[src/rtl/uart_pkg.sv]
// uart_pkg: definitions shared by the UART transmitter and receiver.
//   DATA_BITS  - character width carried by one frame
//   DIV_W      - width of the bit-period divider input
//   rx_state_e - receiver frame-tracking states
//   parity_bit - parity bit value for a character (even: XOR, odd: XNOR)
package uart_pkg;

  localparam int DATA_BITS = 8;
  localparam int DIV_W     = 16;

  typedef enum logic [2:0] {
    ST_IDLE,
    ST_START,
    ST_DATA,
    ST_PARITY,
    ST_STOP1,
    ST_STOP2
  } rx_state_e;

  function automatic logic parity_bit(input logic [DATA_BITS-1:0] data,
                                      input logic                 even);
    return even ? ^data : ~^data;
  endfunction

endpackage

[src/rtl/uart_sync.sv]
// uart_sync: two-flop synchronizer for an asynchronous serial line, plus a
// registered falling-edge pulse.
//   clock_i  - system clock
//   reset_ni - asynchronous active-low reset; both sync flops reset to 1
//              (line idle level)
//   async_i  - asynchronous input line
//   sync_o   - synchronized line value (two flops behind async_i)
//   fall_o   - one-cycle pulse, high in the same cycle that sync_o first
//              shows a 1->0 transition
module uart_sync (
  input  logic clock_i,
  input  logic reset_ni,
  input  logic async_i,
  output logic sync_o,
  output logic fall_o
);

  logic meta;
  logic sync;

  // sync is the previous value of meta, so comparing the pair flags the
  // edge one flop early; registering it aligns the pulse with sync_o.
  always_ff @(posedge clock_i or negedge reset_ni) begin
    if (!reset_ni) begin
      meta   <= 1'b1;
      sync   <= 1'b1;
      fall_o <= 1'b0;
    end else begin
      meta   <= async_i;
      sync   <= meta;
      fall_o <= sync & ~meta;
    end
  end

  assign sync_o = sync;

endmodule

[src/rtl/uart_rx.sv]
// uart_rx: UART receiver, one 8-bit character per frame
// (start, 8 data bits LSB first, optional parity, 1 or 2 stop bits).
//   clock_i          - system clock
//   reset_ni         - asynchronous active-low reset; aborts any frame
//   serial_i         - asynchronous serial line, idles high
//   two_stop_bits_i  - 1: frame has two stop bits
//   parity_bit_i     - 1: frame carries a parity bit
//   parity_even_i    - 1: even parity, 0: odd parity
//   clock_divider_i  - bit period is divider+1 clocks (0 behaves as 1)
//   data_o           - last received character, held between frames
//   valid_o          - one-cycle strobe at frame completion
//   parity_error_o   - parity mismatch, qualified by valid_o
//   framing_error_o  - a stop bit sampled low, qualified by valid_o
//   busy_o           - high from start-edge detection to frame completion
module uart_rx
  import uart_pkg::*;
(
  input  logic                 clock_i,
  input  logic                 reset_ni,
  input  logic                 serial_i,
  input  logic                 two_stop_bits_i,
  input  logic                 parity_bit_i,
  input  logic                 parity_even_i,
  input  logic [DIV_W-1:0]     clock_divider_i,
  output logic [DATA_BITS-1:0] data_o,
  output logic                 valid_o,
  output logic                 parity_error_o,
  output logic                 framing_error_o,
  output logic                 busy_o
);

  localparam int IDX_W = $clog2(DATA_BITS);
  localparam logic [IDX_W-1:0] LAST_IDX = IDX_W'(DATA_BITS - 1);

  function automatic logic [DIV_W-1:0] clamp_div(input logic [DIV_W-1:0] d);
    return (d == '0) ? DIV_W'(1) : d;
  endfunction

  logic                 rx_line;
  logic                 rx_fall;
  rx_state_e            state;
  rx_state_e            state_next;
  logic [DIV_W-1:0]     cnt;
  logic [DIV_W-1:0]     div_q;
  logic                 two_stop_q;
  logic                 par_en_q;
  logic                 par_even_q;
  logic [IDX_W-1:0]     idx;
  logic [DATA_BITS-1:0] shift_q;
  logic                 par_err;
  logic                 frm_err;
  logic                 sample;
  logic                 start_frame;
  logic                 complete;

  uart_sync u_sync (
    .clock_i  (clock_i),
    .reset_ni (reset_ni),
    .async_i  (serial_i),
    .sync_o   (rx_line),
    .fall_o   (rx_fall)
  );

  // ---- state register ----
  always_ff @(posedge clock_i or negedge reset_ni) begin
    if (!reset_ni) state <= ST_IDLE;
    else           state <= state_next;
  end

  // ---- next-state logic ----
  always_comb begin
    state_next = state;
    case (state)
      ST_IDLE:   if (rx_fall) state_next = ST_START;
      ST_START:  if (sample)  state_next = rx_line ? ST_IDLE : ST_DATA;
      ST_DATA:   if (sample && idx == LAST_IDX)
                   state_next = par_en_q ? ST_PARITY : ST_STOP1;
      ST_PARITY: if (sample)  state_next = ST_STOP1;
      ST_STOP1:  if (sample)  state_next = two_stop_q ? ST_STOP2 : ST_IDLE;
      ST_STOP2:  if (sample)  state_next = ST_IDLE;
      default:   state_next = ST_IDLE;
    endcase
  end

  // ---- decoded strobes ----
  always_comb begin
    sample      = (state != ST_IDLE) && (cnt == '0);
    start_frame = (state == ST_IDLE) && rx_fall;
    complete    = sample && (((state == ST_STOP1) && !two_stop_q) ||
                             (state == ST_STOP2));
    busy_o      = (state != ST_IDLE);
  end

  // ---- frame configuration and shift register (data path, no reset) ----
  // Configuration is captured at the start edge so changes mid-frame are
  // ignored.
  always_ff @(posedge clock_i) begin
    if (start_frame) begin
      div_q      <= clamp_div(clock_divider_i);
      two_stop_q <= two_stop_bits_i;
      par_en_q   <= parity_bit_i;
      par_even_q <= parity_even_i;
    end
    if (sample && state == ST_DATA) shift_q[idx] <= rx_line;
  end

  // ---- bit timing, error tracking and output registers ----
  // The counter is first loaded with half a bit period so every sample,
  // including the start bit, lands near mid-bit.
  always_ff @(posedge clock_i or negedge reset_ni) begin
    if (!reset_ni) begin
      cnt             <= '0;
      idx             <= '0;
      par_err         <= 1'b0;
      frm_err         <= 1'b0;
      data_o          <= '0;
      valid_o         <= 1'b0;
      parity_error_o  <= 1'b0;
      framing_error_o <= 1'b0;
    end else begin
      if (start_frame)
        cnt <= clamp_div(clock_divider_i) >> 1;
      else if (state != ST_IDLE)
        cnt <= sample ? div_q : cnt - DIV_W'(1);

      if (sample && state == ST_START)     idx <= '0;
      else if (sample && state == ST_DATA) idx <= idx + IDX_W'(1);

      if (start_frame)
        par_err <= 1'b0;
      else if (sample && state == ST_PARITY)
        par_err <= rx_line != parity_bit(shift_q, par_even_q);

      if (start_frame)
        frm_err <= 1'b0;
      else if (sample && (state == ST_STOP1 || state == ST_STOP2) && !rx_line)
        frm_err <= 1'b1;

      // The final stop sample is folded in directly since frm_err only
      // updates on this same edge.
      valid_o         <= complete;
      parity_error_o  <= complete & par_err;
      framing_error_o <= complete & (frm_err | ~rx_line);
      if (complete) data_o <= shift_q;
    end
  end

endmodule

[config.mk]
export PLATFORM = asap7
export DESIGN_NAME = uart_rx
export DESIGN_NICKNAME = d
export VERILOG_FILES = /design/src/rtl/uart_pkg.sv /design/src/rtl/uart_sync.sv /design/src/rtl/uart_rx.sv
export SDC_FILE = /design/constraint.sdc
export NUM_CORES = 1
export LEC_CHECK = 0
export ABC_CLOCK_PERIOD_IN_PS = 210
export BUFFER_PORTS_ARGS = -buffer_cell BUFx2_ASAP7_75t_R
export CAP_MARGIN = 10
export CORE_MARGIN = 1.2
export CORE_UTILIZATION = 56
export CORNER = BC
export CTS_BUF_LIST = BUFx2_ASAP7_75t_R
export DETAILED_ROUTE_END_ITERATION = 10
export HOLD_SLACK_MARGIN = 15.0
export PLACE_DENSITY = 0.87
export SLEW_MARGIN = 5
export SYNTH_ARGS = -nofsm -noshare
export SYNTH_HDL_FRONTEND = slang
export SYNTH_SLANG_ARGS = --single-unit
export TNS_END_PERCENT = 10
[constraint.sdc]
# times in ps, capacitances in fF
create_clock -name clock_i -period 210 [get_ports clock_i]
set_input_delay 21 -clock clock_i [delete_from_list [all_inputs] [get_ports clock_i]]
set_output_delay 21 -clock clock_i [all_outputs]
set_load 2 [all_outputs]
==> flow_metrics.env, run 1 <==
export IMPL_hold_viol=0
export IMPL_synth_comb_area_leader="compound AO/OA/AOI/OAI gates"
export IMPL_fin_util=0.736
export IMPL_h_tree_depth=3
export IMPL_postRouteAntennaNets=0
export IMPL_diodes=0
export IMPL_min_from="serial_i"
export IMPL_remaining_drc_errors=0
export IMPL_critPathCaptureType="register"
export IMPL_drt_pass1_iter_count=4
export IMPL_io_pins=34
export IMPL_startpoint_type="register"
export IMPL_p_comb_frac=0.528
export IMPL_cts_buffer_depth=2
export IMPL_syn_inst=362
export IMPL_cts_root_buf="BUFx2"
export IMPL_finalClockSkew_ps=5.41
export IMPL_power_density_nw_per_um2=32700
export IMPL_synth_compound_area_frac=0.227
export IMPL_ir_drop_v=0.00949
export IMPL_numPortBuffers=33
export IMPL_stdcell_area_um2=64.3
export IMPL_cts_sinks=65
export IMPL_vias=4011
export IMPL_max_slew_worst_pin_slew_ps=87.6
export IMPL_criticalPathCategory="reg2reg"
export IMPL_area_growth_pct=24.5
export IMPL_synth_flop_cell="DFFASRHQNx1"
export IMPL_clk_latency_ps=48
export IMPL_max_slew_margin_rel=0.726
export IMPL_drtIter0Drc=92
export IMPL_cp_max_fo=9
export IMPL_reg2reg_from="cnt[7]"
export IMPL_ys_seq_elements=65
export IMPL_grt_pass1_vias=3660
export IMPL_rsz0062_at_grt="no"
export IMPL_dp_hpwl_um=717
export IMPL_post_drt_wl_per_cell_um=1.78
export IMPL_place_area_um2=58.3
export IMPL_globalRoutem3Util=0.185
export IMPL_yosysWarnings=1
export IMPL_max_freq_mhz=4890
export IMPL_power_share_sequential=0.346
export IMPL_worst_slack_ps=5.55
export IMPL_hold_path_depth=5
export IMPL_mostFrequentLayoutCell="BUFx2"
export IMPL_maxSlewViolCount=0
export IMPL_syn_mean_instance_area_um2=0.143
export IMPL_p_int_uw=1280
export IMPL_setup_tns_ps=0
export IMPL_seq_area_frac_synth=0.432
export IMPL_die_height_um=12.0
export IMPL_grt_total_usage=0.0907
export IMPL_hold_end="u_sync.meta"
export IMPL_cts_tree="built"
export IMPL_routed_via_density=6.80
export IMPL_grt_use_m2=0.208
export IMPL_dieArea_um2=144
export IMPL_gp_congestion=0.581
export IMPL_outcome="complete, no violations"
export IMPL_finalCriticalPeriod_ps=204
export IMPL_top_usage_layer="M2"
export IMPL_ys_types=34
export IMPL_use_m4=0.0203
export IMPL_reg2reg_depth=5
export IMPL_crit_chain="AND4x1 -> AND4x2 -> AND3x1 -> XNOR2x2 -> AOI21x1"
export IMPL_p_sw_uw=819
export IMPL_ys_async_sr_fraction=0.585
export IMPL_p_clk_frac=0.126
export IMPL_grt_max_degree=25
export IMPL_final_nets=539
export IMPL_die_w_um=12.0
export IMPL_cts_clk_slew_worst_paths_ps=30
export IMPL_cap_violations=0
export IMPL_max_stage_delay_ps=53
export IMPL_worst_r2r_setup_slack_ps=6
export IMPL_route_final_wire_length_um=1050
export IMPL_setup_violations=0
export IMPL_slowest_stage="DFFASRHQNx1"
export IMPL_rows=34
export IMPL_p_sw_frac=0.389
export IMPL_synth_fa_ha_area_frac=0
export IMPL_min_path_type="in2reg"
export IMPL_drive_above_1_share=0.414
export IMPL_power_leakage_uw=0.0360
export IMPL_grt_overflow=0
export IMPL_synth_simple_gate_area_frac=0.214
export IMPL_cp_required_ps=243
export IMPL_cts_buffers=9
export IMPL_fin_crit_sh=0.974
export IMPL_grt_first_pass_wirelength_um=1750
export IMPL_netlist_area_um2=51.6
export IMPL_final_cell_mix="BUFx2 (104), DFFASRHQNx1 (38), TIEHIx1 (38)"
export IMPL_start_util=0.591
export IMPL_synthXorXnorAreaFrac=0.0591
export IMPL_r2r_end="idx[1]"
export IMPL_dp_slack_ps=11.7
export IMPL_arrival_ps=238
export IMPL_core_um2=87.2
==> cell families after synthesis <==
| group | after synthesis |
|---|---|
| AOI/OAI and AO/OA | 108 |
| xor gates and xnor gates | 19 |
| other | 1 |
| buffers and inverters | 54 |
| DFF | 65 |
| and+or+nand+nor | 115 |
==> synth_stat cells, types with 3 or more instances <==
library cell  instances  share of area
OA211x2               8          0.018
OAI21x1               9          0.020
INVx1                33          0.028
AND3x1               24          0.041
AO21x1               26          0.044
AOI21x1              20          0.045
NAND3x1               4          0.012
NOR2x1               20          0.034
AO32x1                8          0.018
NAND2x1              28          0.047
BUFx2                13          0.018
OR3x1                 8          0.014
BUFx6f                3         0.0085
AND2x2                8          0.014
XOR2x2                7          0.022
OA21x2               29          0.057
AOI22x1               4          0.011
DFFHQNx1             27           0.15
AND4x1               12          0.024
BUFx3                 3         0.0051
DFFASRHQNx1          38           0.28
XNOR2x2              12          0.037
==> sequential cells by signal, indices dropped and copies added, names as in the netlist, 3 cells and up <==
name and count:
state 3, idx 3, shift_q 8, data_o 8, cnt 16, div_q 16
==> worst max-delay path: cells and delay by family, from the launching register on <==
family	cells	cell delay, ps
AND/OR/NAND/NOR	3	98
AO/OA/AOI/OAI	1	9
XOR/XNOR	1	27
flip-flops	1	53
==> layer usage <==
| metal | vias up | wire length, um |
|---|---|---|
| M1 | 1532 | - |
| M6 | 0 | 2 |
| M2 | 2118 | 365 |
| M4 | 38 | 122 |
| M5 | 2 | 32 |
| M3 | 321 | 530 |
| M7 | - | 0 |
==> per-stage QoR <==
step / total power [uW] / hold slack, ps / std cells
global placement: 1720 / 22.1 / 510
floorplan: 1560 / -4.79 / 399
finish: 2100 / 18.6 / 590
CTS: 2080 / 15.1 / 589
detailed placement: 1740 / 22.1 / 510
global route: 2160 / 16.1 / 590
==> how the worst max path moves through the flow <==
stage,startpoint,endpoint,depth (start not counted)
after floorplan,cnt[12],data_o[0],7
after global placement,cnt[2],idx[1],5
after detailed placement,cnt[1],idx[1],5
after CTS,state[0],busy_o,4
after global routing,cnt[7],idx[1],5
final,cnt[7],idx[1],5
==> timing repair <==
item / 4_1_cts / 5_1_grt
hold buffers: 61 / 1
endpoints found under the setup margin: 1 / 1
setup buffers: 2 / 0
endpoints found under the hold margin: 59 / 1
resized for setup: 1 / 1
==> final cells by class <==
cell class / count / area, um^2
multi-input cells: 242 / 25.8
fillers: 388 / 23.0
flip-flops and latches: 65 / 22.3
repair buffers: 128 / 9.81
well taps: 68 / 1.98
tie cells: 38 / 1.66
inverters: 33 / 1.46
clock buffers: 9 / 0.656
clock inverters: 7 / 0.569
==> power by group through the flow <==
stage	logic [uW]	clock network, uW	registers (uW)
6_report	1110	265	727
5_1_grt	1150	279	735
4_1_cts	1090	265	725
3_5_place_dp	990	0	745
3_3_place_gp	980	0	743
2_1_floorplan	809	0	751
Note: power is estimated with default switching activity, not from simulation.
==> run 2: changes to the inputs <==
Settings changed: SYNTH_HIERARCHICAL from default to 1, SYNTH_MINIMUM_KEEP_SIZE from default to 0.
==> flow_metrics.env, run 2 <==
export IMPL_outcome="complete, no violations"
export IMPL_cp_max_fo=12
export IMPL_ys_seq_elements=65
export IMPL_gp_congestion=0.579
export IMPL_cts_tree="built"
export IMPL_clk_latency_ps=48
export IMPL_maxSlewViolCount=0
export IMPL_diodes=0
export IMPL_area_growth_pct=25.2
export IMPL_dp_hpwl_um=721
export IMPL_grt_pass1_vias=3696
export IMPL_die_height_um=12.0
export IMPL_startpoint_type="register"
export IMPL_grt_overflow=0
export IMPL_synth_area_leaders="DFFASRHQNx1 (28%), DFFHQNx1 (15%), AO21x1 (5.3%)"
export IMPL_vias=3990
export IMPL_cts_clk_slew_worst_paths_ps=27
export IMPL_drt_pass1_iter_count=4
export IMPL_ys_async_sr_fraction=0.585
export IMPL_dp_cells=504
export IMPL_reg_largest_list="cnt: 16 flops, div_q: 16 flops"
export IMPL_fin_util=0.737
export IMPL_route_final_wire_length_um=1060
export IMPL_hold_viol=0
export IMPL_layout_cells_non_filler=587
export IMPL_cts_sinks=65
export IMPL_numPortBuffers=33
export IMPL_post_drt_wl_per_cell_um=1.80
export IMPL_grt_first_pass_wirelength_um=1770
export IMPL_rows=34
export IMPL_io_pins=34
export IMPL_finalCriticalPeriod_ps=207
export IMPL_fin_hold_ws_ps=16.3
export IMPL_max_slew_worst_pin_slew_ps=104
export IMPL_max_slew_margin_rel=0.676
export IMPL_cts_buffers=9
export IMPL_remaining_drc_errors=0
export IMPL_max_freq_mhz=4820
export IMPL_setup_violations=0
export IMPL_multiInputGateArea_um2=25.7
export IMPL_ys_types=41
export IMPL_fin_crit_sh=0.987
export IMPL_min_path_type="in2reg"
export IMPL_fillCellCount=386
export IMPL_yosys_top_cells_count="DFFASRHQNx1 (38), INVx1 (36), AO21x1 (31), DFFHQNx1 (27)"
export IMPL_seq_area_frac_synth=0.434
export IMPL_dieArea_um2=143
export IMPL_rsz0062_at_grt="no"
export IMPL_critPathCaptureType="register"
export IMPL_power_leakage_uw=0.0348
export IMPL_ir_drop_v=0.0106
export IMPL_arrival_ps=241
export IMPL_power_density_nw_per_um2=31500
export IMPL_setup_tns_ps=0
export IMPL_drive_above_1_share=0.414
export IMPL_synth_flop_cell="DFFASRHQNx1"
export IMPL_finalClockSkew_ps=5.12
export IMPL_netlist_area_um2=51.4
export IMPL_yosysWarnings=33
export IMPL_criticalPathCategory="reg2reg"
export IMPL_synth_largest_area_cell="DFFASRHQNx1"
export IMPL_seqCellArea_um2=22.3
export IMPL_cts_buffer_depth=2
export IMPL_h_tree_depth=3
export IMPL_cap_violations=0
export IMPL_start_util=0.589
export IMPL_yosysMostFrequentCell="DFFASRHQNx1"
export IMPL_final_cell_mix="BUFx2 (108), DFFASRHQNx1 (38), TIEHIx1 (38)"
export IMPL_final_nets=536
export IMPL_cp_required_ps=243
export IMPL_syn_mean_instance_area_um2=0.145
export IMPL_grt_max_degree=32
export IMPL_postRouteAntennaNets=0
export IMPL_syn_inst=355
export IMPL_grt_total_usage=0.0928
export IMPL_core_um2=87.2
export IMPL_routed_via_density=6.80
export IMPL_synth_top_cell_area_share=0.281
export IMPL_drtIter0Drc=104
export IMPL_die_w_um=12.0
export IMPL_cts_root_buf="BUFx2"
export IMPL_mostFrequentLayoutCell="BUFx2"
[run 2: cell types whose count changed after synthesis, sizes merged, moves of 5 or more]
cell / change
INV: +5
NAND2: -11
BUF: -5
OA21: -9
AO32: -6
AOI21: -5
AO21: +11
[run 2: through the flow]
stage               worst slack (ps)  area, um^2  total power (uW)
global placement                12.8        58.2              1680
detailed placement              9.66        58.2              1690
finish                          2.68        64.3              2030
global route                   0.192        64.3              2090
CTS                             3.80        64.1              2000
floorplan                       2.85        52.9              1540
[run 2: metal layers]
metal / up-vias / GRT usage / wire, um
M1: 1518 / - / -
M2: 2144 / 0.214 / 376
M3: 294 / 0.188 / 530
M4: 34 / 0.0253 / 121
M5: 0 / 0.0244 / 29
M6: 0 / 0 / 0
M7: - / 0 / 0
[run 2: path summary, 6_finish.rpt]
path | startpoint | end | cells past startpoint | slack [ps]
setup / recovery | state[1] | state[0] | 6 | 3
hold / removal | clock_divider_i[6] | div_q[6] | 5 | 16
setup reg to reg | state[1] | state[0] | 6 | 3
hold reg to reg | div_q[2] | div_q[2] | 1 | 36
max in group asynchronous | reset_ni | data_o[2] | 6 | 134
min in group asynchronous | reset_ni | u_sync/fall_o | 6 | 25
[run 2: cell type report]
cell class / count / area share
multi-input combinational: 234 / 0.400
sequential: 65 / 0.346
tap: 68 / 0.0308
clock inverter: 7 / 0.00862
clock buffer: 9 / 0.0102
inverter: 38 / 0.0268
tie: 38 / 0.0259
timing repair buffer: 128 / 0.152
[run 2: where the power goes]
| group | internal, uW | switching [uW] | total (uW) |
|---|---|---|---|
| Sequential | 628 | 109 | 737 |
| Clock | 76.3 | 187 | 264 |
| Combinational | 537 | 489 | 1030 |
[run 2: logic make-up (layout without fill, tap and decap cells)]
kind of cell,count (synthesis),after routing,share of synthesized area
other,2,38,0.00170
XOR/XNOR,18,18,0.0565
AND/OR/NAND/NOR,109,109,0.216
AO/OA/AOI/OAI,107,107,0.228
flip-flops,65,65,0.434
buffers and inverters,54,182,0.0642
[run 2: critical path, cell delays in order (launching register included)]
cell,delay [ps]
DFFASRHQNx1,47
AND3x1,25
BUFx3,30
NAND2x1,24
OA21x2,25
AND5x2,29
AO21x2,12
[run 2: timing repair]
action / 4_1_cts / 5_1_grt
hold endpoints to repair: 67 / 2
hold buffers: 64 / 2
resized for setup: 0 / 0
setup buffers: 0 / 1
setup endpoints to repair: 0 / 1
==> run 3: changes to the inputs <==
--- a/constraint.sdc
+++ b/constraint.sdc
@@ -4,2 +4,2 @@
 set_output_delay 21 -clock clock_i [all_outputs]
-set_load 2 [all_outputs]
+set_load 5 [all_outputs]
==> flow_metrics.env, run 3 (synthesis results as in run 2) <==
export IMPL_grt_pass1_vias=3696
export IMPL_cts_sinks=65
export IMPL_postRouteAntennaNets=0
export IMPL_critPathCaptureType="register"
export IMPL_crit_chain="AND5x2 -> BUFx3 -> OA211x2 -> AND2x2 -> XNOR2x1 -> OA21x2"
export IMPL_cap_violations=0
export IMPL_rsz0062_at_grt="no"
export IMPL_grt_overflow=0
export IMPL_max_slew_margin_rel=0.674
export IMPL_maxSlewViolCount=0
export IMPL_ir_drop_v=0.0106
export IMPL_routed_via_density=6.87
export IMPL_rows=34
export IMPL_drt_pass1_iter_count=4
export IMPL_cp_required_ps=244
export IMPL_post_drt_wl_per_cell_um=1.81
export IMPL_power_leakage_uw=0.0348
export IMPL_place_area_um2=58.2
export IMPL_max_freq_mhz=4850
export IMPL_grt_total_usage=0.0928
export IMPL_dp_slack_ps=9.66
export IMPL_clk_latency_ps=48
export IMPL_power_density_nw_per_um2=31600
export IMPL_cts_clk_slew_worst_paths_ps=28
export IMPL_fin_crit_sh=0.982
export IMPL_cts_setup_buffers=0
export IMPL_core_um2=87.2
export IMPL_dp_hpwl_um=721
export IMPL_finalClockSkew_ps=5.04
export IMPL_startpoint_type="register"
export IMPL_slowest_stage="DFFASRHQNx1"
export IMPL_dieArea_um2=143
export IMPL_cts_root_buf="BUFx2"
export IMPL_numPortBuffers=33
export IMPL_setup_violations=0
export IMPL_stdcell_area_um2=64.2
export IMPL_cts_tree="built"
export IMPL_area_growth_pct=25.1
export IMPL_max_stage_delay_ps=51
export IMPL_cp_max_fo=7
export IMPL_cts_buffer_depth=2
export IMPL_drtIter0Drc=81
export IMPL_setup_tns_ps=0
export IMPL_grt_max_degree=32
export IMPL_gp_congestion=0.579
export IMPL_worst_slack_ps=3.73
export IMPL_io_pins=34
export IMPL_hold_viol=0
export IMPL_final_nets=535
export IMPL_min_path_type="in2reg"
export IMPL_route_final_wire_length_um=1060
export IMPL_die_w_um=12.0
export IMPL_criticalPathCategory="reg2reg"
export IMPL_diodes=0
export IMPL_h_tree_depth=3
export IMPL_mostFrequentLayoutCell="BUFx2"
export IMPL_final_cell_mix="BUFx2 (108), DFFASRHQNx1 (38), TIEHIx1 (38)"
export IMPL_drive_above_1_share=0.415
export IMPL_arrival_ps=240
export IMPL_start_util=0.589
export IMPL_finalCriticalPeriod_ps=206
export IMPL_vias=4023
export IMPL_reg_largest_list="cnt: 16 flops, div_q: 16 flops"
export IMPL_remaining_drc_errors=0
export IMPL_cts_buffers=9
export IMPL_outcome="complete, no violations"
export IMPL_power_uw=2030
export IMPL_die_height_um=12.0
export IMPL_grt_first_pass_wirelength_um=1770
export IMPL_max_slew_worst_pin_slew_ps=104
run 3: metal layers:
layer | global-route usage | wire [um] | vias up
M2 | 0.214 | 374 | 2165
M3 | 0.188 | 528 | 307
M6 | 0 | 0 | 0
M5 | 0.0244 | 30 | 0
M4 | 0.0253 | 126 | 35
M7 | 0 | 0 | -
M1 | - | - | 1516
run 3: per-stage QoR:
step                      instances  utilization  hold slack [ps]
after floorplan                 391            -            -4.79
after global placement          504        0.667             22.2
after detailed placement        504        0.667             22.2
after CTS                       584        0.734             15.4
after global routing            586        0.736             15.6
final                           586        0.736             16.6
run 3: layout make-up:
cell class	count	area (um^2)
well taps	68	1.98
fillers	387	23.0
multi-input cells	234	25.7
inverters	38	1.72
repair buffers	127	9.67
tie cells	38	1.66
clock inverters	7	0.554
flip-flops and latches	65	22.3
clock buffers	9	0.656
run 3: worst max-delay path, delay by kind of cell, from the launching register on:
family / cells / cell delay [ps]
compound gates: 2 / 45
xor+xnor: 1 / 15
flops: 1 / 51
simple gates: 2 / 59
buf+inv: 1 / 21
run 3: report_power, final:
part / internal (uW) / switching (uW)
registers: 628 / 110
logic: 534 / 491
clock network: 76.3 / 188
run 3: repair_timing:
action,CTS,global route
gates resized for setup,0,1
hold endpoints to repair,67,2
setup endpoints to repair,0,2
hold buffers,64,2
run 3: final timing paths:
check	cells past startpoint	end	start	slack, ps
worst max-delay path	6	cnt[7]	cnt[0]	4
min in group asynchronous	6	u_sync/fall_o	reset_ni	25
worst max register to register	6	cnt[7]	cnt[0]	4
max in group asynchronous	6	data_o[2]	reset_ni	134
worst min-delay path	5	div_q[6]	clock_divider_i[6]	17
worst min register to register	1	div_q[2]	div_q[2]	36
